This run uses the ASAP7 PDK with modified .lib files. The gates' delay, capacitance and power values were changed, so the results differ from those of the original ASAP7. The other PDK files (.lef, .gds, wire RC) are unchanged.

--- src/rtl/cdb_arbiter_if.sv ---
`default_nettype none
//==============================================================================
// Module      : cdb_arbiter_if
// Description : Bundle of functional-unit result inputs, the mispredict squash
//               and the Common Data Bus broadcast / stall outputs shared by
//               the CDB arbiter and the execute stage.
//               The PRF tag width defaults to the PRF_width macro.
// Revision    : 1.0  initial release
//==============================================================================
`ifndef PRF_width
`define PRF_width 6
`endif

interface cdb_arbiter_if #(
    parameter int NUM_FU = 4,
    parameter int PRF_W  = `PRF_width
);
    logic                      ROB_branch_mispredict_in;
    logic [NUM_FU-1:0]         fu_valid_in;
    logic [NUM_FU*PRF_W-1:0]   fu_tag_in;
    logic [NUM_FU*64-1:0]      fu_value_in;
    logic                      CDB_valid_out;
    logic [PRF_W-1:0]          CDB_tag_out;
    logic [63:0]               CDB_value_out;
    logic [NUM_FU-1:0]         CDB_grant_out;
    logic [NUM_FU-1:0]         fu_stall_out;
    logic                      CDB_arb_stall_out;

    // Execute stage side: presents results, observes the broadcast.
    modport master (
        output ROB_branch_mispredict_in, fu_valid_in, fu_tag_in, fu_value_in,
        input  CDB_valid_out, CDB_tag_out, CDB_value_out, CDB_grant_out,
        input  fu_stall_out, CDB_arb_stall_out
    );

    // Arbiter side.
    modport slave (
        input  ROB_branch_mispredict_in, fu_valid_in, fu_tag_in, fu_value_in,
        output CDB_valid_out, CDB_tag_out, CDB_value_out, CDB_grant_out,
        output fu_stall_out, CDB_arb_stall_out
    );
endinterface

`default_nettype wire

--- src/rtl/cdb_arbiter.sv ---
`default_nettype none
//==============================================================================
// Module      : cdb_arbiter
// Description : Grants the single Common Data Bus to one completing functional
//               unit per cycle; losing results are parked in per-unit holding
//               slots and the owning unit (and the RS) are stalled until the
//               slot drains. Round-robin arbitration by default; defining
//               CDB_FIXED_PRIORITY_EN selects fixed lowest-index priority.
//               The PRF tag width defaults to the PRF_width macro.
// Revision    : 1.0  initial release
//==============================================================================
`ifndef PRF_width
`define PRF_width 6
`endif

module cdb_arbiter #(
    parameter int NUM_FU = 4,
    parameter int PRF_W  = `PRF_width
) (
    input  logic         clock,
    input  logic         reset,
    cdb_arbiter_if.slave cdb
);
    localparam int c_IDX_W = (NUM_FU > 1) ? $clog2(NUM_FU) : 1;

    // Holding slots, one per unit
    logic [NUM_FU-1:0]   r_slot_v;
    logic [PRF_W-1:0]    r_slot_tag [NUM_FU];
    logic [63:0]         r_slot_val [NUM_FU];

    // Registered broadcast
    logic                r_cdb_valid;
    logic [PRF_W-1:0]    r_cdb_tag;
    logic [63:0]         r_cdb_value;
    logic [NUM_FU-1:0]   r_cdb_grant;

`ifndef CDB_FIXED_PRIORITY_EN
    logic [c_IDX_W-1:0]  r_rr_ptr;
    logic [c_IDX_W-1:0]  w_next_ptr;
`endif

    logic [NUM_FU-1:0]   w_cand;
    logic [PRF_W-1:0]    w_cand_tag [NUM_FU];
    logic [63:0]         w_cand_val [NUM_FU];
    logic [NUM_FU-1:0]   w_eligible;
    logic                w_any;
    logic [c_IDX_W-1:0]  w_win_idx;
    logic [NUM_FU-1:0]   w_grant;
    logic [PRF_W-1:0]    w_win_tag;
    logic [63:0]         w_win_val;
    logic                w_flush;

    assign w_flush = reset | cdb.ROB_branch_mispredict_in;

    // A parked result takes precedence; the unit's live inputs are ignored
    // while its slot is occupied.
    generate
        for (genvar gi = 0; gi < NUM_FU; gi++) begin : g_cand
            assign w_cand[gi]     = r_slot_v[gi] | cdb.fu_valid_in[gi];
            assign w_cand_tag[gi] = r_slot_v[gi] ? r_slot_tag[gi]
                                                 : cdb.fu_tag_in[gi*PRF_W +: PRF_W];
            assign w_cand_val[gi] = r_slot_v[gi] ? r_slot_val[gi]
                                                 : cdb.fu_value_in[gi*64 +: 64];
        end
    endgenerate

    // Pick the winner: lowest eligible index, where eligibility is restricted
    // to indices at or after the pointer unless none qualify (the wrap case).
    always_comb begin
        w_any      = 1'b0;
        w_win_idx  = '0;
        w_eligible = w_cand;
`ifndef CDB_FIXED_PRIORITY_EN
        for (int i = 0; i < NUM_FU; i++) begin
            w_eligible[i] = w_cand[i] && (c_IDX_W'(i) >= r_rr_ptr);
        end
        if (w_eligible == '0) begin
            w_eligible = w_cand;
        end
`endif
        for (int i = NUM_FU - 1; i >= 0; i--) begin
            if (w_eligible[i]) begin
                w_any     = 1'b1;
                w_win_idx = c_IDX_W'(i);
            end
        end
    end

    // Decode the one-hot grant and select the winning tag/value (zero if idle).
    always_comb begin
        w_grant   = '0;
        w_win_tag = '0;
        w_win_val = '0;
        for (int i = 0; i < NUM_FU; i++) begin
            if (w_any && (w_win_idx == c_IDX_W'(i))) begin
                w_grant[i] = 1'b1;
                w_win_tag  = w_cand_tag[i];
                w_win_val  = w_cand_val[i];
            end
        end
    end

`ifndef CDB_FIXED_PRIORITY_EN
    assign w_next_ptr = (w_win_idx == c_IDX_W'(NUM_FU - 1)) ? '0 : w_win_idx + 1'b1;

    // Round-robin pointer moves past the winner; holds when the bus is idle.
    always_ff @(posedge clock) begin
        if (w_flush) begin
            r_rr_ptr <= '0;
        end else if (w_any) begin
            r_rr_ptr <= w_next_ptr;
        end
    end
`endif

    // Broadcast register: winner of this edge is on the bus for one cycle.
    always_ff @(posedge clock) begin
        if (w_flush) begin
            r_cdb_valid <= 1'b0;
            r_cdb_tag   <= '0;
            r_cdb_value <= '0;
            r_cdb_grant <= '0;
        end else begin
            r_cdb_valid <= w_any;
            r_cdb_tag   <= w_win_tag;
            r_cdb_value <= w_win_val;
            r_cdb_grant <= w_grant;
        end
    end

    // Slot update: a winning slot drains, a losing live result is parked.
    always_ff @(posedge clock) begin
        if (w_flush) begin
            r_slot_v <= '0;
            for (int i = 0; i < NUM_FU; i++) begin
                r_slot_tag[i] <= '0;
                r_slot_val[i] <= '0;
            end
        end else begin
            for (int i = 0; i < NUM_FU; i++) begin
                if (w_grant[i]) begin
                    r_slot_v[i] <= 1'b0;
                end else if (!r_slot_v[i] && cdb.fu_valid_in[i]) begin
                    r_slot_v[i]   <= 1'b1;
                    r_slot_tag[i] <= cdb.fu_tag_in[i*PRF_W +: PRF_W];
                    r_slot_val[i] <= cdb.fu_value_in[i*64 +: 64];
                end
            end
        end
    end

    // Stalls come straight from slot state, never from the inputs.
    assign cdb.CDB_valid_out     = r_cdb_valid;
    assign cdb.CDB_tag_out       = r_cdb_tag;
    assign cdb.CDB_value_out     = r_cdb_value;
    assign cdb.CDB_grant_out     = r_cdb_grant;
    assign cdb.fu_stall_out      = r_slot_v;
    assign cdb.CDB_arb_stall_out = |r_slot_v;

endmodule

`default_nettype wire

--- src/flat_wrapper.sv ---
// flat-port wrapper written by rule: the top's interface ports become plain ports
module cdb_arbiter_flat 
#(
    parameter int NUM_FU = 4,
    parameter int PRF_W  = `PRF_width
)
  (clock, reset, cdb_ROB_branch_mispredict_in, cdb_fu_valid_in, cdb_fu_tag_in, cdb_fu_value_in, cdb_CDB_valid_out, cdb_CDB_tag_out, cdb_CDB_value_out, cdb_CDB_grant_out, cdb_fu_stall_out, cdb_CDB_arb_stall_out);
  cdb_arbiter_if #(.NUM_FU(NUM_FU), .PRF_W(PRF_W)) cdb_i ();
  input  logic clock;
  input  logic reset;
  input wire logic [$bits(cdb_i.ROB_branch_mispredict_in)-1:0] cdb_ROB_branch_mispredict_in;
  input wire logic [$bits(cdb_i.fu_valid_in)-1:0] cdb_fu_valid_in;
  input wire logic [$bits(cdb_i.fu_tag_in)-1:0] cdb_fu_tag_in;
  input wire logic [$bits(cdb_i.fu_value_in)-1:0] cdb_fu_value_in;
  output wire logic [$bits(cdb_i.CDB_valid_out)-1:0] cdb_CDB_valid_out;
  output wire logic [$bits(cdb_i.CDB_tag_out)-1:0] cdb_CDB_tag_out;
  output wire logic [$bits(cdb_i.CDB_value_out)-1:0] cdb_CDB_value_out;
  output wire logic [$bits(cdb_i.CDB_grant_out)-1:0] cdb_CDB_grant_out;
  output wire logic [$bits(cdb_i.fu_stall_out)-1:0] cdb_fu_stall_out;
  output wire logic [$bits(cdb_i.CDB_arb_stall_out)-1:0] cdb_CDB_arb_stall_out;
  assign cdb_i.ROB_branch_mispredict_in = cdb_ROB_branch_mispredict_in;
  assign cdb_i.fu_valid_in = cdb_fu_valid_in;
  assign cdb_i.fu_tag_in = cdb_fu_tag_in;
  assign cdb_i.fu_value_in = cdb_fu_value_in;
  assign cdb_CDB_valid_out = cdb_i.CDB_valid_out;
  assign cdb_CDB_tag_out = cdb_i.CDB_tag_out;
  assign cdb_CDB_value_out = cdb_i.CDB_value_out;
  assign cdb_CDB_grant_out = cdb_i.CDB_grant_out;
  assign cdb_fu_stall_out = cdb_i.fu_stall_out;
  assign cdb_CDB_arb_stall_out = cdb_i.CDB_arb_stall_out;
  cdb_arbiter #(.NUM_FU(NUM_FU), .PRF_W(PRF_W)) u_core (.clock(clock), .reset(reset), .cdb(cdb_i));
endmodule
--- config.mk ---
export PLATFORM = asap7
export DESIGN_NAME = cdb_arbiter_flat
export DESIGN_NICKNAME = d
export VERILOG_FILES = /design/src/rtl/cdb_arbiter_if.sv /design/src/rtl/cdb_arbiter.sv /design/src/flat_wrapper.sv
export SDC_FILE = /design/constraint.sdc
export NUM_CORES = 1
export LEC_CHECK = 0
export ABC_CLOCK_PERIOD_IN_PS = 590
export CAP_MARGIN = 15
export CORE_UTILIZATION = 55
export CORNER = WC
export DETAILED_ROUTE_END_ITERATION = 7
export DONT_BUFFER_PORTS = 1
export PLACE_DENSITY = 0.73
export REMOVE_ABC_BUFFERS = 1
export SLEW_MARGIN = 25
export SYNTH_ARGS = -nofsm -noshare
export SYNTH_HDL_FRONTEND = slang
export SYNTH_SLANG_ARGS = --single-unit
export WC_NLDM_LIB_FILES = /design/modified/asap7sc7p5t_AO_RVT_SS_nldm_211120.lib /design/modified/asap7sc7p5t_INVBUF_RVT_SS_nldm_220122.lib /design/modified/asap7sc7p5t_OA_RVT_SS_nldm_211120.lib /design/modified/asap7sc7p5t_SIMPLE_RVT_SS_nldm_211120.lib /design/modified/asap7sc7p5t_SEQ_RVT_SS_nldm_220123.lib
--- constraint.sdc ---
# times in ps, capacitances in fF
create_clock -name clock -period 590 [get_ports clock]
set_input_delay 118 -clock clock [delete_from_list [all_inputs] [get_ports clock]]
set_output_delay 118 -clock clock [all_outputs]
set_load 2 [all_outputs]
--- asap7_excerpts/config.mk ---
# From asap7/config.mk (excerpt)
# A value set with ?= is a default, which the design's own settings replace.
export DONT_USE_CELLS          = *x1p*_ASAP7* *xp*_ASAP7*
export DONT_USE_CELLS          += SDF* ICG*
export IO_PLACER_H             ?= M4
export IO_PLACER_V             ?= M5
export PLACE_DENSITY ?= 0.60
export MIN_ROUTING_LAYER       ?= M2
export MIN_CLK_ROUTING_LAYER   ?= M4
export MAX_ROUTING_LAYER       ?= M7
--- asap7_excerpts/tech.lef ---
# From asap7/lef/asap7_tech_1x_201209.lef (excerpt)
LAYER M2
  TYPE ROUTING ;
  DIRECTION HORIZONTAL ;
  WIDTH 0.018 ;
  PITCH 0.045 0.036 ;
END M2
LAYER M3
  TYPE ROUTING ;
  DIRECTION VERTICAL ;
  PITCH 0.036 ;
  WIDTH 0.018 ;
END M3
LAYER M4
  TYPE ROUTING ;
  DIRECTION HORIZONTAL ;
  PITCH 0.048 ;
  WIDTH 0.024 ;
END M4
LAYER M5
  TYPE ROUTING ;
  DIRECTION VERTICAL ;
  PITCH 0.048 ;
  WIDTH 0.024 ;
END M5
LAYER M6
  TYPE ROUTING ;
  DIRECTION HORIZONTAL ;
  PITCH 0.064 ;
  WIDTH 0.032 ;
END M6
LAYER M7
  TYPE ROUTING ;
  DIRECTION VERTICAL ;
  PITCH 0.064 ;
  WIDTH 0.032 ;
  TYPE ROUTING ;
  DIRECTION VERTICAL ;
END M7
# From asap7/lef/asap7sc7p5t_28_R_1x_220121a.lef (excerpt)
SITE asap7sc7p5t
  CLASS CORE ;
  SIZE 0.054 BY 0.270 ;
END asap7sc7p5t
--- asap7_excerpts/setRC.tcl ---
# From asap7/setRC.tcl (excerpt)
# kohm/um and fF/um, for estimates until the routed wires are extracted.
set_layer_rc -layer M2 -resistance 4.62311E-02 -capacitance 1.84542E-01
set_layer_rc -layer M3 -resistance 3.63251E-02 -capacitance 1.53955E-01
set_layer_rc -layer M4 -resistance 2.03083E-02 -capacitance 1.89434E-01
set_layer_rc -layer M5 -resistance 1.93005E-02 -capacitance 1.71593E-01
set_layer_rc -layer M6 -resistance 1.18619E-02 -capacitance 1.76146E-01
set_layer_rc -layer M7 -resistance 1.25311E-02 -capacitance 1.47030E-01
set_wire_rc -signal -resistance 3.23151E-02 -capacitance 1.73323E-01
set_wire_rc -clock -resistance 5.13971E-02 -capacitance 1.44549E-01
--- asap7_excerpts/modified/cells.lib ---
/* modified .lib: these are not the original PDK's values */
/* An excerpt, not the whole library; the values are the modified ones that the flow read. Cells:
   for some kinds of gate, the type with the most total area after synthesis (run 1). It also covers
   part of the worst setup path after layout (run 1). Delay tables are given for some arcs of that
   path, cut to the rows and columns near its slews and loads. Further tables are examples, with
   their first few index points only. All files have the units and conditions of the first. Other
   cells, attributes and tables are omitted. */
/* /design/modified/asap7sc7p5t_AO_RVT_SS_nldm_211120.lib (modified) */
library (asap7sc7p5t_AO_RVT_SS_nldm_211120) {
  delay_model : table_lookup;
  capacitive_load_unit (1,ff);
  leakage_power_unit : "1pW";
  time_unit : "1ps";
  voltage_unit : "1V";
  nom_voltage : 0.63;
  lu_table_template (delay_template_7x7_x1) {
    variable_1 : input_net_transition;
    variable_2 : total_output_net_capacitance;
  }
  power_lut_template (power_template_7x7_x1) {
    variable_1 : input_transition_time;
    variable_2 : total_output_net_capacitance;
  }
  cell (AO21x1_ASAP7_75t_R) {
    area : 0.08748;
    leakage_power () {
      value : 1723.22;
    }
    pin (Y) {
      direction : output;
      function : "(A1 * A2) + (B)";
      internal_power () {
        related_pin : "B";
        when : "(!A1 * !A2)";
        rise_power (power_template_7x7_x1) {
          index_1 ("5, 10");
          index_2 ("0.72, 1.44");
          values ( \
            "0.0685309, 0.0707791", \
            "0.0665458, 0.068881" \
          );
        }
      }
    }
    pin (A1) {
      direction : input;
      capacitance : 0.40646;
    }
    pin (A2) {
      direction : input;
      capacitance : 0.417319;
    }
    pin (B) {
      direction : input;
      capacitance : 0.418021;
    }
  }
  cell (AOI21x1_ASAP7_75t_R) {
    area : 0.11664;
    pin (Y) {
      direction : output;
      function : "(!A1 * !B) + (!A2 * !B)";
      timing () {
        related_pin : "A1";
        timing_sense : negative_unate;
        timing_type : combinational;
        cell_fall (delay_template_7x7_x1) {
          index_1 ("20, 40");
          index_2 ("0.36, 0.72, 1.44");
          values ( \
            "11.9817, 13.581, 16.3952", \
            "15.67, 17.8572, 21.5495" \
          );
        }
      }
    }
    pin (A1) {
      direction : input;
      capacitance : 0.813265;
    }
    pin (A2) {
      direction : input;
      capacitance : 0.699428;
    }
    pin (B) {
      direction : input;
      capacitance : 0.842417;
    }
  }
}
/* /design/modified/asap7sc7p5t_INVBUF_RVT_SS_nldm_220122.lib (modified) */
library (asap7sc7p5t_INVBUF_RVT_SS_nldm_211120) {
  lu_table_template (delay_template_7x7_x1) {
    variable_1 : input_net_transition;
    variable_2 : total_output_net_capacitance;
  }
  power_lut_template (power_template_7x7_x1) {
    variable_1 : input_transition_time;
    variable_2 : total_output_net_capacitance;
  }
  cell (BUFx2_ASAP7_75t_R) {
    area : 0.0729;
    leakage_power () {
      value : 1565.3;
    }
    pin (Y) {
      direction : output;
      function : "A";
      internal_power () {
        related_pin : "A";
        rise_power (power_template_7x7_x1) {
          index_1 ("5, 10, 20");
          index_2 ("1.44, 2.88");
          values ( \
            "0.151997, 0.15892", \
            "0.149896, 0.156587", \
            "0.145272, 0.150942" \
          );
        }
      }
    }
    pin (A) {
      direction : input;
      capacitance : 0.38494;
    }
  }
  cell (BUFx6f_ASAP7_75t_R) {
    area : 0.1458;
    pin (Y) {
      direction : output;
      function : "A";
      timing () {
        related_pin : "A";
        timing_sense : positive_unate;
        timing_type : combinational;
        cell_fall (delay_template_7x7_x1) {
          index_1 ("20, 40, 80");
          index_2 ("46.08, 92.16");
          values ( \
            "56.8492, 88.8114", \
            "62.658, 94.4988", \
            "71.9776, 103.806" \
          );
        }
      }
    }
    pin (A) {
      direction : input;
      capacitance : 0.850622;
    }
  }
  cell (INVx1_ASAP7_75t_R) {
    area : 0.04374;
    leakage_power () {
      value : 579.87;
    }
    pin (Y) {
      direction : output;
      function : "!A";
    }
    pin (A) {
      direction : input;
      capacitance : 0.491951;
    }
  }
  cell (INVx5_ASAP7_75t_R) {
    area : 0.10206;
    pin (Y) {
      direction : output;
      function : "!A";
      timing () {
        related_pin : "A";
        timing_sense : negative_unate;
        timing_type : combinational;
        cell_rise (delay_template_7x7_x1) {
          index_1 ("80, 160");
          index_2 ("2.88, 5.76");
          values ( \
            "31.1811, 42.2194", \
            "40.5315, 56.0385" \
          );
        }
      }
    }
    pin (A) {
      direction : input;
      capacitance : 2.29312;
    }
  }
}
/* /design/modified/asap7sc7p5t_OA_RVT_SS_nldm_211120.lib (modified) */
library (asap7sc7p5t_OA_RVT_SS_nldm_211120) {
  lu_table_template (delay_template_7x7_x1) {
    variable_1 : input_net_transition;
    variable_2 : total_output_net_capacitance;
  }
  cell (OA211x2_ASAP7_75t_R) {
    area : 0.11664;
    pin (Y) {
      direction : output;
      function : "(A1 * B * C) + (A2 * B * C)";
      timing () {
        related_pin : "A2";
        timing_sense : positive_unate;
        timing_type : combinational;
        cell_fall (delay_template_7x7_x1) {
          index_1 ("160, 320");
          index_2 ("1.44, 2.88");
          values ( \
            "111.712, 119.98", \
            "142.975, 152.063" \
          );
        }
      }
    }
    pin (A1) {
      direction : input;
      capacitance : 0.348439;
    }
    pin (A2) {
      direction : input;
      capacitance : 0.37068;
    }
    pin (B) {
      direction : input;
      capacitance : 0.281005;
    }
    pin (C) {
      direction : input;
      capacitance : 0.28887;
    }
  }
  cell (OA21x2_ASAP7_75t_R) {
    area : 0.10206;
    leakage_power () {
      value : 2370.9;
    }
    pin (Y) {
      direction : output;
      function : "(A1 * B) + (A2 * B)";
    }
    pin (A1) {
      direction : input;
      capacitance : 0.395014;
    }
    pin (A2) {
      direction : input;
      capacitance : 0.418051;
    }
    pin (B) {
      direction : input;
      capacitance : 0.409338;
    }
  }
}
/* /design/modified/asap7sc7p5t_SIMPLE_RVT_SS_nldm_211120.lib (modified) */
library (asap7sc7p5t_SIMPLE_RVT_SS_nldm_211120) {
  lu_table_template (delay_template_7x7_x1) {
    variable_1 : input_net_transition;
    variable_2 : total_output_net_capacitance;
  }
  cell (AND3x1_ASAP7_75t_R) {
    area : 0.08748;
    leakage_power () {
      value : 1628.42;
    }
    pin (Y) {
      direction : output;
      function : "(A * B * C)";
      timing () {
        related_pin : "A";
        timing_sense : positive_unate;
        timing_type : combinational;
        cell_rise (delay_template_7x7_x1) {
          index_1 ("5, 10");
          index_2 ("0.72, 1.44, 2.88");
          values ( \
            "32.363, 38.2503, 48.4639", \
            "33.5846, 39.4372, 49.68" \
          );
        }
      }
    }
    pin (A) {
      direction : input;
      capacitance : 0.411501;
    }
    pin (B) {
      direction : input;
      capacitance : 0.38335;
    }
    pin (C) {
      direction : input;
      capacitance : 0.382757;
    }
  }
  cell (NAND2x1_ASAP7_75t_R) {
    area : 0.08748;
    leakage_power () {
      value : 591.542;
    }
    pin (Y) {
      direction : output;
      function : "(!A) + (!B)";
      timing () {
        related_pin : "A";
        timing_sense : negative_unate;
        timing_type : combinational;
        cell_rise (delay_template_7x7_x1) {
          index_1 ("5, 10");
          index_2 ("0.72, 1.44, 2.88");
          values ( \
            "12.077, 15.9064, 23.4039", \
            "13.4035, 17.2658, 24.7945" \
          );
        }
      }
    }
    pin (A) {
      direction : input;
      capacitance : 0.702923;
    }
    pin (B) {
      direction : input;
      capacitance : 0.702577;
    }
  }
  cell (NOR2x1_ASAP7_75t_R) {
    area : 0.08748;
    leakage_power () {
      value : 1393.11;
    }
    pin (Y) {
      direction : output;
      function : "(!A * !B)";
      timing () {
        related_pin : "A";
        timing_sense : negative_unate;
        timing_type : combinational;
        cell_rise (delay_template_7x7_x1) {
          index_1 ("5, 10");
          index_2 ("0.72, 1.44");
          values ( \
            "20.6382, 27.5203", \
            "23.0537, 29.9869" \
          );
        }
      }
    }
    pin (A) {
      direction : input;
      capacitance : 0.846185;
    }
    pin (B) {
      direction : input;
      capacitance : 0.860089;
    }
  }
  cell (OR2x2_ASAP7_75t_R) {
    area : 0.08748;
    leakage_power () {
      value : 2137.34;
    }
    pin (Y) {
      direction : output;
      function : "(A) + (B)";
    }
    pin (A) {
      direction : input;
      capacitance : 0.482495;
    }
    pin (B) {
      direction : input;
      capacitance : 0.496557;
    }
  }
  cell (OR4x2_ASAP7_75t_R) {
    area : 0.11664;
    pin (Y) {
      direction : output;
      function : "(A) + (B) + (C) + (D)";
      timing () {
        related_pin : "C";
        timing_sense : positive_unate;
        timing_type : combinational;
        cell_fall (delay_template_7x7_x1) {
          index_1 ("10, 20, 40");
          index_2 ("1.44, 2.88");
          values ( \
            "84.6992, 93.4694", \
            "86.9875, 95.7517", \
            "91.0418, 99.825" \
          );
        }
      }
    }
    pin (A) {
      direction : input;
      capacitance : 0.563453;
    }
    pin (B) {
      direction : input;
      capacitance : 0.517923;
    }
    pin (C) {
      direction : input;
      capacitance : 0.515504;
    }
    pin (D) {
      direction : input;
      capacitance : 0.533751;
    }
  }
}
/* /design/modified/asap7sc7p5t_SEQ_RVT_SS_nldm_220123.lib (modified) */
library (asap7sc7p5t_SEQ_RVT_SS_nldm_220123) {
  lu_table_template (delay_template_7x7) {
    variable_1 : input_net_transition;
    variable_2 : total_output_net_capacitance;
  }
  power_lut_template (passive_power_template_7x1) {
    variable_1 : input_transition_time;
  }
  cell (DFFHQNx1_ASAP7_75t_R) {
    area : 0.2916;
    leakage_power () {
      value : 3620.48;
    }
    pin (QN) {
      direction : output;
      function : "IQN";
    }
    pin (CLK) {
      direction : input;
      capacitance : 0.37071;
      internal_power () {
        when : "(!D * !QN)";
        fall_power (passive_power_template_7x1) {
          index_1 ("5, 10");
          values ( \
            "0.34299, 0.341391" \
          );
        }
      }
    }
    pin (D) {
      direction : input;
      capacitance : 0.435523;
    }
    ff (IQN,IQNN) {
      clocked_on : "CLK";
      next_state : "!D";
    }
  }
  cell (DFFHQNx3_ASAP7_75t_R) {
    area : 0.32076;
    pin (QN) {
      direction : output;
      function : "IQN";
      timing () {
        related_pin : "CLK";
        timing_sense : non_unate;
        timing_type : rising_edge;
        cell_fall (delay_template_7x7) {
          index_1 ("10, 20");
          index_2 ("2.88, 5.76");
          values ( \
            "158.853, 176.684", \
            "163.99, 181.793" \
          );
        }
      }
    }
    pin (CLK) {
      direction : input;
      capacitance : 0.371403;
    }
    pin (D) {
      direction : input;
      capacitance : 0.435783;
    }
    ff (IQN,IQNN) {
      clocked_on : "CLK";
      next_state : "!D";
    }
  }
}
The following results are with the modified .lib, not the original.
# Yosys cells after proc, flatten, opt, wreduce, memory -nomap -nowiden
# Memory sizes are Yosys's and may differ from the RTL's.
# Index checks and enable logic that the tools add are counted.
# Widths: inputs -> output; s select.
# word_totals
ff_bits	81
latchBits	0
ram_bits	280
romBits	0
output_inout_bits	80
mem_count	2
# memory_table
memory	depth	word_bits	rd	rd_clocked_by_memory_dff	write_ports	line	source
u_core.r_slot_val	4	64	4	0	4	cdb_arbiter.sv:29	logic [63:0] r_slot_val [NUM_FU];
u_core.r_slot_tag	4	6	4	0	4	cdb_arbiter.sv:28	logic [PRF_W-1:0] r_slot_tag [NUM_FU];
# classes
addsub	1
n_mul	0
div	0
order_cmp	3
eq_ne	3
n_shift	0
muxes	56
bitwise_logic	13
reduce_logical	22
# ops
cell	n
$mux 64	12
$mux 6	12
$mux 1	26
$or 1x1->1	13
$logic_and 1x1->1	11
$mux 2	5
$reduce_or 2->1	4
$eq 2x2->1 const B	2
$ge 1x2->1 const A	2
$logic_not 1->1	4
$logic_not 4->1	1
$reduce_or 4->1	1
$mux 3	1
$add 2x1->2 const B	1
$eq 2x1->1 const B	1
$ge 2x2->1 const A	1
$logic_not 2->1	1

# Depth between registers and ports, before layout
# Gate-level depths: netlist (run 1).
# depth
depth_word	14
depth_mapped	10
mapped_depth_nobuf	6

# Worst setup path before layout (run 1)
# No wires, ideal clock.
# synth_path
path_type	reg2reg
startpoint	reg u_core.r_slot_v[3], in the netlist u_core.cdb.fu_stall_out[3]
endpoint	mem u_core.r_slot_val[2][60], in the netlist u_core.r_slot_val[0][188]
arrival_ps	487.2
required_time_ps	551.6
setup_slack_ps	64.4
path_stages_with_launch	10
path_buffers	3
cell_sequence	DFFHQNx1 INVx2 OR4x1 AOI21x1 OR4x2 BUFx3 BUFx3 NAND2x1 OA211x2 BUFx3
# synth_lines
item	line	source
from (decl)	cdb_arbiter.sv:27	logic [NUM_FU-1:0] r_slot_v;
from (signal assigned)	cdb_arbiter.sv:134	r_slot_v <= '0;
from (signal, indexed assignment)	cdb_arbiter.sv:142	r_slot_v[i] <= 1'b0;
from (signal, indexed assignment)	cdb_arbiter.sv:144	r_slot_v[i] <= 1'b1;
to (decl)	cdb_arbiter.sv:29	

# The excerpt's cells in the synthesized netlist (run 1)
# synth_cell_usage
lib_cell	n	area_um2
DFFHQNx1	361	105.268
BUFx2	394	28.723
AO21x1	283	24.757
OA21x2	214	21.841
AND3x1	215	18.808
NAND2x1	215	18.808
INVx1	369	16.140
BUFx6f	78	11.372
OA211x2	71	8.281
NOR2x1	4	0.350
OR2x2	3	0.262
AOI21x1	2	0.233
OR4x2	2	0.233
types not in the excerpt (9)	387	42.267
total	2598	297.345

# Worst setup path after layout (run 1), arc by arc
# Loads are pin plus wire capacitance. Wire resistance can move a delay away from a plain table lookup.
# layout_path_start
path_type	reg2reg
launch_clk_at_ps	103.5
# layout_arcs
lib_cell	arc	edge_in_out	wire_delay_in_ps	input_transition_ps	fanout	load_cap_fF	cell_delay_ps
DFFHQNx3	CLK to QN	rise to fall	0.0	17.6	5	5.57	179.3
INVx5	A to Y	fall to rise	0.1	90.9	2	1.73	27.8
OR4x1	A to Y	rise to rise	0.1	34.8	2	1.57	41.5
AOI21x1	A1 to Y	rise to fall	0.1	34.0	2	1.22	18.9
OR4x2	C to Y	fall to fall	0.1	22.5	2	1.98	90.7
BUFx6f	A to Y	fall to fall	0.2	36.9	80	57.42	48.2
OA211x2	A2 to Y	fall to fall	47.5	169.6	1	0.61	108.8
# layout_path_end
arrival_ps	667.0
required_time_ps	676.0
setup_slack_ps	9.0

The following results are with the modified .lib, not the original.
==> results by group, run 1 <==
Status
  • Outcome: finished clean

Routing
  • Routed vias: 19900
  • DR WL/cell: 2.98 um
  • Drt pass-1 iters: 4
  • Detail Route Antenna Nets: 0
  • Routed WL: between 7 and 8 mm
  • Residual DRC: 0
  • DR vias/cell: 8.48
  • DR iter-0 viols: around 530

Finish
  • Ant. Diodes: 0
  • Multi-input gate area: about 130 um^2
  • Final core utilization: approximately 52%
  • Fin cells: roughly 2400
  • Area Growth Syn to Fin: -7.62%
  • Final #Nets: 2452
  • Share of cells above drive strength 1: a little under a quarter
  • FF+latch area: 105 um^2
  • Fill cell count: 2645

Timing
  • Max Clock Freq: 1.72 GHz
  • Min Hold Slack: ~6.2 ps
  • RSZ-0062 raised after global routing: false
  • Tmin final: between 500 and 600 ps
  • Final hold viol count: 0
  • Clk_skew: 10.3 ps
  • Worst-Margin Slew: 195 ps
  • Max-slew violations: 0
  • Final Cycle Share: 98.5%
  • Relative max-transition margin: between 30 and 40%
  • Final setup fails: 0

Global routing
  • GRT overflow: 0
  • GRT Total Usage: between 10 and 15%
  • Largest net degree at the start of global routing: 91
  • Global-route layer with the greatest usage: M2
  • Number of global-route vias before repair: 17800
  • First-pass GRT wire length: about 10 mm
  • M2 Use GR: about a quarter
  • M4 usage: 5.76%
  • Global-route track usage on M3: between 20% and 30%

Power
  • Leak: 3290 nW
  • Net Sw Power: 0.290 mW
  • Clock power frac: 39.7%
  • Seq pwr share: 42.7%
  • Combinational share of power: 17.6%
  • Power Dens Cells: a little over 4000 nW/um^2
  • Int Pwr: 0.826 mW
  • Worst IR drop on VDD: ~1.9 mV
  • Net Sw Frac: 25.9%
  • Total power of the final layout: 1.12 mW

Synthesis
  • Synth warn: 1
  • Cell variety after synth: 22
  • Synth area leader: DFFHQNx1
  • Synth Register Bits: ~360
  • Post-Syn Instances: 2598
  • Ranking of synthesized cells by area: DFFHQNx1 35%, BUFx2 9.7%, AO21x1 8.3%, OA21x2 7.3%, AND3x1 6.3%
  • Yosys top cell area share: between 30 and 40%
  • Netlist Area Pre-Place: 297 um^2
  • Register area share after synthesis: 35.4%
  • Synth Area per Inst: 0.114 um^2

Clock tree
  • Clk root buf: BUFx8
  • Clock sinks: 361
  • CTS tree: built
  • Post CTS Setup Buffer Count: 0
  • H-tree levels: 1
  • Clock slew at the register clock pins of the worst setup and hold paths: 18 ps
  • Clock Path Buffers: 3
  • Resized Gates After CTS: 0
  • Hold-fix buffers at CTS: 18
  • Worst-skew pair later-pin latency: 107 ps
  • CTS Buf Count: 25

Worst setup path
  • CP max FO: 80
  • Slowest-stage cell, CP: DFFHQNx3
  • Setup crit start kind: flop
  • Buf+Inv Stages, Crit Path: 2
  • Worst EP arrival: 667 ps
  • Crit path cell chain: INVx5, OR4x1, AOI21x1, OR4x2, BUFx6f, OA211x2
  • Worst setup path class: reg -> reg
  • Crit path required time: 676 ps
  • Top delay family on crit path: flip-flops
  • Crit. End Element: flop
  • Largest stage delay on the critical path: 179 ps

Placed design
  • PortBufs: 0
  • Hpwl dp: between 4 and 5 mm
  • RD Place Congestion: 0.584
  • Placed cells: 2255

Floorplan
  • DIE WIDTH: 25.3 um
  • Number of top-level pins: 367
  • Die area: 638 um^2
  • Standard-cell row count: 85
  • DIE HEIGHT: 25.3 um
  • Initial Util: 55.8%
  • Core area: 533 um^2

Hold path
  • Hold Path Class: in -> reg

Flow run
  • Max cap viols: 0
worst register-to-register path, stage by stage (launching register included):
cell,delay (ps)
DFFHQNx3,179
INVx5,28
OR4x1,42
AOI21x1,19
OR4x2,91
BUFx6f,48
OA211x2,156
cells by family after synthesis:
logic type | after synthesis | share of synthesized area, %
buf+inv | 926 | 21.4
compound gates | 787 | 27.8
simple gates | 524 | 15.5
flops | 361 | 35.4
flip-flops by register name, indices dropped and copies added (netlist names):
signal,count
u_core.cdb.CDB_grant_out,4
u_core.cdb.CDB_tag_out,6
u_core.cdb.CDB_valid_out,1
u_core.cdb.CDB_value_out,64
u_core.cdb.fu_stall_out,4
u_core.r_rr_ptr,2
u_core.r_slot_tag,24
u_core.r_slot_val,256
cell usage in the layout (no fill, tap or decap), types with 3 or more instances in the layout:
cell type  count
INVx5          4
INVx2          3
OA21x2       214
BUFx8          3
AO32x1        72
AND4x1         5
NAND2x1      215
AND3x1       215
INVx4          5
AO21x1       283
AO22x1       141
OA211x2       71
BUFx16f       23
INVx3          4
DFFHQNx1     360
NOR2x1         4
INVx1        367
BUFx2         54
BUFx6f        40
OR2x2          3
AND2x2        76
BUFx4f         6
synth_stat cells (all sizes together):
library cell	number
DFFHQN	361
AO22	142
OA211	71
AOI21	2
OR2	3
AND2	76
OR3	2
AND3	215
AO221	1
NAND2	215
OR4	4
INV	373
BUF	553
OA21	214
NOR2	4
AND4	5
AO32	74
AO21	283
stage by stage:
| step | setup TNS (ps) | area [um^2] | setup WS (ps) |
|---|---|---|---|
| 2_1_floorplan | -489321 | 250 | -1520 |
| 3_3_place_gp | 0 | 261 | 45.0 |
| 3_5_place_dp | 0 | 261 | 43.6 |
| 4_1_cts | 0 | 272 | 37.8 |
| 5_1_grt | 0 | 275 | 2.62 |
| 6_report | 0 | 275 | 9.01 |
power groups by stage:
| stage | Sequential, mW | Combinational, mW | Clock, mW |
|---|---|---|---|
| 6_report | 0.479 | 0.197 | 0.444 |
| 5_1_grt | 0.479 | 0.206 | 0.464 |
| 4_1_cts | 0.479 | 0.191 | 0.447 |
| 3_5_place_dp | 0.490 | 0.189 | 0 |
| 3_3_place_gp | 0.489 | 0.187 | 0 |
| 2_1_floorplan | 0.488 | 0.182 | 0 |
routing by layer:
layer  wire [um]  vias up  share of wire, %
M1             -     7402                 -
M5           460        5               6.6
M3          3100     1688                44
M6             1        4             0.014
M7             9        -              0.13
M4          1130      299                16
M2          2310    10500                33
area by class of cell:
cell class	count	area share, %
clock buffers	33	3.07
clock inverters	11	0.345
inverters	373	6.02
multi-input cells	1311	46.8
flip-flops and latches	361	38.3
well taps	170	1.80
repair buffers	93	3.62
final timing paths:
path / from / endpoint / slack [ps] / cells after the start
setup / recovery: u_core.cdb.fu_stall_out[0] / u_core.r_slot_val[0][162] / 9 / 6
hold / removal: cdb_fu_value_in[218] / u_core.r_slot_val[0][218] / 6 / 1
setup reg to reg: u_core.cdb.fu_stall_out[0] / u_core.r_slot_val[0][162] / 9 / 6
hold reg to reg: u_core.r_slot_val[0][40] / u_core.r_slot_val[0][40] / 137 / 3
No activity file was read; power rests on OpenSTA's default activity.
==> inputs of run 2 (changes only) <==
--- a/config.mk
+++ b/config.mk
@@ -11,7 +11,7 @@
 export CORNER = WC
 export DETAILED_ROUTE_END_ITERATION = 7
 export DONT_BUFFER_PORTS = 1
-export PLACE_DENSITY = 0.73
+export PLACE_DENSITY_LB_ADDON = 0.15
 export REMOVE_ABC_BUFFERS = 1
 export SLEW_MARGIN = 25
 export SYNTH_ARGS = -nofsm -noshare
The following results are with the modified .lib, not the original.
==> run 2 against run 1 <==
Effect of this change: the flow now finishes with violations (max-slew violations); non-clock buffer count grew 4; combinational power rose by 2%; critical path depth is 1 higher; wire length increased by 3.4%; critical endpoint is now u_core.r_slot_val[0][89]; largest cell class unchanged.
==> results by group, run 2 (synthesized netlist as in run 1, its figures left out) <==
Worst setup path
  • Crit. End Element: flop
  • Crit path required time: 683 ps
  • CP max FO: 45
  • Worst R2R Start: u_core.cdb.fu_stall_out[0]
  • Crit Reg-Reg Endpoint: u_core.r_slot_val[0][89]
  • Worst setup path class: reg -> reg
  • Origin of the worst setup path: u_core.cdb.fu_stall_out[0]
  • Setup crit start kind: flop
  • Worst Setup EP: u_core.r_slot_val[0][89]
  • R2R setup slack: 33 ps
  • Worst EP arrival: 650 ps
  • R2r worst-path depth: 7

Timing
  • RSZ-0062 raised after global routing: false
  • Relative max-transition margin: -0.902%
  • Max-slew violations: 16
  • Setup WS post-layout: 33.5 ps
  • Setup TNS: 0 ps
  • Final hold viol count: 0
  • Worst-Margin Slew: 323 ps
  • Tmin final: between 500 and 600 ps
  • Clk_skew: 10.2 ps
  • Max Clock Freq: 1.80 GHz
  • Final setup fails: 0
  • Min Hold Slack: 5.67 ps
  • Final Cycle Share: between 90% and 100%

Clock tree
  • CTS tree: built
  • Clock Path Buffers: 3
  • H-tree levels: 1
  • Worst-skew pair later-pin latency: between 100 and 150 ps
  • Clock slew at the register clock pins of the worst setup and hold paths: roughly 17 ps
  • CTS Buf Count: 25
  • Clock sinks: ~360
  • Clk root buf: BUFx8

Routing
  • WL M4: 1.02 mm
  • Residual DRC: 0
  • Drt pass-1 iters: 4
  • DR vias/cell: 8.41
  • M2 wire length: 2.60 mm
  • Routed vias: 19800
  • Detail Route Antenna Nets: 0
  • DR iter-0 viols: 470
  • Routed WL: just over 7 mm
  • DR WL M3: around 3.1 mm
  • DR WL/cell: 3.08 um

Floorplan
  • Die area: 638 um^2
  • DIE HEIGHT: 25.3 um
  • DIE WIDTH: 25.3 um
  • Initial Util: roughly 56%
  • Standard-cell row count: 85
  • Number of top-level pins: 367
  • Core area: 533 um^2

Placed design
  • PortBufs: 0
  • Hpwl dp: 4.37 mm
  • Setup WS pre-CTS: 39.8 ps
  • DP Area: 262 um^2
  • Placed cells: 2259
  • RD Place Congestion: 0.564

Finish
  • Share of cells above drive strength 1: 23.7%
  • FF+latch area: around 110 um^2
  • Fill cell count: 2665
  • Area Growth Syn to Fin: -7.59%
  • Fin cells: 2356
  • Ant. Diodes: 0
  • Number of flip-flops in the largest register: between 200 and 300
  • Most flop-heavy register: u_core.r_slot_val
  • Final #Nets: ~2500
  • Final core utilization: 51.6%
  • Multi-input gate area: 129 um^2
  • Commonest non-fill, non-tap cell in the layout: INVx1
  • Commonest non-fill, non-tap cells in the layout: 367 x INVx1, 360 x DFFHQNx1, 283 x AO21x1, 215 x NAND2x1, 215 x AND3x1
  • Post-route design area: 275 um^2

Status
  • Outcome: complete, but fails checks
  • Failing checks: max-slew violations

Power
  • Net Sw Power: 0.289 mW
  • Seq pwr share: 42.8%
  • Worst IR drop on VDD: 1.98 mV
  • Net Sw Frac: 25.9%
  • Power Dens Cells: 4060 nW/um^2
  • Int Pwr: 0.824 mW
  • Combinational share of power: 18.0%
  • Leak: 3280 nW
  • Total power of the final layout: 1.12 mW
  • Clock power frac: 39.2%

Flow run
  • Max cap viols: 0

Global routing
  • GRT Total Usage: 12.9%
  • GRT overflow: 0
  • Largest net degree at the start of global routing: between 100 and 150
  • Number of global-route vias before repair: ~18000
  • First-pass GRT wire length: 10.3 mm

Hold path
  • Hold Path Class: in -> reg
[run 2: worst min-delay path by stage]
stage                              start                   endpoint  cells after the start
finish              cdb_fu_value_in[124]  u_core.r_slot_val[0][124]                      1
global route        cdb_fu_value_in[199]  u_core.r_slot_val[0][199]                      1
CTS                 cdb_fu_value_in[127]  u_core.r_slot_val[0][127]                      1
detailed placement  cdb_fu_value_in[196]  u_core.r_slot_val[0][196]                      1
global placement    cdb_fu_value_in[198]  u_core.r_slot_val[0][198]                      1
floorplan               cdb_fu_tag_in[0]    u_core.r_slot_tag[0][0]                      1
[run 2: layout make-up]
cell class                 instances  area share, %
sequential                       361           38.3
multi-input combinational       1311           46.8
clock inverter                    11          0.302
inverter                         373           6.02
clock buffer                      33           3.02
tap                              170           1.80
timing repair buffer              97           3.74
[run 2: power groups by stage]
stage               clock (mW)  combinational (mW)  sequential [mW]
floorplan                    0               0.182            0.488
global placement             0               0.193            0.489
detailed placement           0               0.194            0.489
CTS                      0.442               0.195            0.478
global route             0.459               0.211            0.479
finish                   0.438               0.201            0.478
[run 2: what timing repair did]
item / CTS / global route
endpoints found under the hold margin: 0 / 53
resized for setup: 0 / 0
setup buffers: 0 / 0
hold buffers: 0 / 53
[run 2: per-layer routing]
layer | vias up | part of all wire, % | track usage (%)
M4 | 295 | 14 | 6.21
M1 | 7410 | - | -
M5 | 2 | 6.6 | 5.05
M7 | - | 0 | 0
M6 | 0 | 0 | 0
M2 | 10500 | 36 | 28.7
M3 | 1565 | 43 | 23.7
[run 2: worst max-delay path: stages (launching register included)]
cell and delay (ps):
DFFHQNx3 174, BUFx6f 53, AND2x2 48, AO32x2 55
OR4x2 92, BUFx6f 47, AND3x1 39, AO21x1 28
==> inputs of run 3 (changes only) <==
--- a/config.mk
+++ b/config.mk
@@ -7,11 +7,12 @@
 export LEC_CHECK = 0
 export ABC_CLOCK_PERIOD_IN_PS = 590
 export CAP_MARGIN = 15
-export CORE_UTILIZATION = 55
+export CORE_UTILIZATION = 50
 export CORNER = WC
 export DETAILED_ROUTE_END_ITERATION = 7
 export DONT_BUFFER_PORTS = 1
 export PLACE_DENSITY_LB_ADDON = 0.15
+export RECOVER_POWER = 100
 export REMOVE_ABC_BUFFERS = 1
 export SLEW_MARGIN = 25
 export SYNTH_ARGS = -nofsm -noshare
The following results are with the modified .lib, not the original.
==> run 3 against run 2 <==
Effect of this change: sequential power barely moved; the flow now finishes without violations; maximum frequency is 2.7% lower; critical path depth stayed put; hold slack better by 0.63 ps; largest cell class unchanged; critical endpoint is now u_core.r_slot_tag[0][15]; core utilization fell by 3.2 points; worst setup slack worse by 15 ps; sequential share of layout area shrank 1.6 points.
==> results by group, run 3 (synthesized netlist as in run 1, its figures left out) <==
Worst setup path
  • Crit. End Element: flop
  • R2R setup slack: 18 ps
  • Setup crit start kind: flop
  • Worst EP arrival: 643 ps
  • Worst setup path class: reg -> reg
  • Crit path required time: 661 ps
  • CP max FO: 34

Status
  • Outcome: finished clean

Clock tree
  • CTS tree: built
  • Worst-skew pair later-pin latency: between 100 and 150 ps
  • CTS Buf Count: 26
  • Clk root buf: BUFx8
  • Resized Gates After CTS: 0
  • H-tree levels: 1
  • Clock sinks: 361
  • Clock Path Buffers: 3
  • Clock slew at the register clock pins of the worst setup and hold paths: 16 ps

Timing
  • Min Hold Slack: 6.30 ps
  • Final Cycle Share: 96.9%
  • Tmin final: 572 ps
  • Relative max-transition margin: around a third
  • Worst-Margin Slew: 214 ps
  • Max-slew violations: 0
  • Clk_skew: 9.40 ps
  • Final setup fails: 0
  • Setup TNS: 0 ps
  • Final hold viol count: 0
  • Max Clock Freq: 1.75 GHz
  • RSZ-0062 raised after global routing: false

Floorplan
  • Number of top-level pins: 367
  • Die area: 696 um^2
  • DIE WIDTH: 26.4 um
  • DIE HEIGHT: 26.4 um
  • Standard-cell row count: 90
  • Core area: 592 um^2
  • Initial Util: 50.2%

Routing
  • DR WL/cell: 3.07 um
  • Drt pass-1 iters: 4
  • DR iter-0 viols: 477
  • Routed vias: 20600
  • DR vias/cell: about 8.2
  • DR WL M3: 3.52 mm
  • Detail Route Antenna Nets: 0
  • Routed WL: 7.70 mm
  • WL M4: 967 um
  • Residual DRC: 0
  • M2 wire length: 2.80 mm

Hold path
  • Hold Path Class: in -> reg

Global routing
  • Largest net degree at the start of global routing: 123
  • GRT overflow: 0
  • First-pass GRT wire length: between 10 and 15 mm
  • Number of global-route vias before repair: approximately 18000
  • GRT Total Usage: 12.3%

Finish
  • Area Growth Syn to Fin: -3.68%
  • Final #Nets: 2598
  • Fin cells: 2511
  • Fill cell count: a little over 3000
  • Share of cells above drive strength 1: between 20% and 30%
  • Number of flip-flops in the largest register: 256
  • Commonest non-fill, non-tap cells in the layout: 369 x INVx1, 360 x DFFHQNx1, 283 x AO21x1, 215 x NAND2x1, 215 x AND3x1
  • Commonest non-fill, non-tap cell in the layout: INVx1
  • Final core utilization: 48.4%
  • Ant. Diodes: 0
  • Most flop-heavy register: u_core.r_slot_val

Power
  • Power Dens Cells: 4070 nW/um^2
  • Net Sw Power: roughly 0.30 mW
  • Int Pwr: 0.865 mW
  • Leak: 3420 nW
  • Combinational share of power: 18.3%
  • Worst IR drop on VDD: 1.59 mV
  • Seq pwr share: 41.0%
  • Clock power frac: 40.6%
  • Net Sw Frac: 25.5%

Placed design
  • Placed cells: 2272
  • PortBufs: 0
  • Hpwl dp: roughly 4.6 mm
  • RD Place Congestion: 0.565

Flow run
  • Max cap viols: 0
==> run 3: changes by cell type in the layout (fill, tap and decap cells not counted), sizes merged <==
| cell | change |
|---|---|
| BUF | +148 |
| INV | -3 |
==> run 3: repair_timing <==
| action | CTS | global route |
|---|---|---|
| endpoints found under the hold margin | 58 | 131 |
| setup endpoints to repair | 0 | 0 |
| setup buffers | 0 | 0 |
| hold buffers | 58 | 131 |
==> run 3: power groups by stage <==
stage / registers (mW) / clock network, mW / logic [mW]
global route: 0.479 / 0.495 / 0.225
finish: 0.478 / 0.474 / 0.214
floorplan: 0.488 / 0 / 0.182
detailed placement: 0.489 / 0 / 0.194
CTS: 0.479 / 0.477 / 0.201
global placement: 0.489 / 0 / 0.193
==> run 3: worst max-delay path, stage by stage (launching register included) <==
cell and delay, ps:
DFFHQNx3 183, AND4x1 41, OA21x2 49, OR4x2 85
BUFx6f 40, BUFx4f 56, NAND2x1 20, OA211x2 51
==> run 3: final timing paths <==
| kind | startpoint | end | cells after the start |
|---|---|---|---|
| worst max-delay path | u_core.cdb.fu_stall_out[0] | u_core.r_slot_tag[0][15] | 7 |
| worst min-delay path | cdb_fu_value_in[117] | u_core.r_slot_val[0][117] | 1 |
| worst max register to register | u_core.cdb.fu_stall_out[0] | u_core.r_slot_tag[0][15] | 7 |
| worst min register to register | u_core.r_slot_tag[0][4] | u_core.r_slot_tag[0][4] | 3 |
==> run 3: per-layer routing <==
metal / share of wire (%) / track usage [%]
M2: 36 / 26.6
M3: 46 / 23.5
M4: 13 / 5.47
M5: 5.3 / 4.64
M6: 0 / 0
M7: 0 / 0
==> run 3: area by class of cell <==
class                   count  area, um^2  area share [%]
multi-input cells        1311         129            44.9
flip-flops and latches    361         105            36.8
repair buffers            238        20.7            7.22
inverters                 373        16.5            5.76
clock buffers              40        9.52            3.32
well taps                 180        5.25            1.83
clock inverters             8       0.583           0.204
==> run 3: per-stage QoR <==
step | cell area [um^2] | setup slack [ps] | power, mW
2_1_floorplan | 250 | -1520 | 0.670
3_3_place_gp | 263 | 34.3 | 0.682
3_5_place_dp | 263 | 30.9 | 0.683
4_1_cts | 277 | 32.6 | 1.16
5_1_grt | 286 | 8.30 | 1.20
6_report | 286 | 18.2 | 1.17
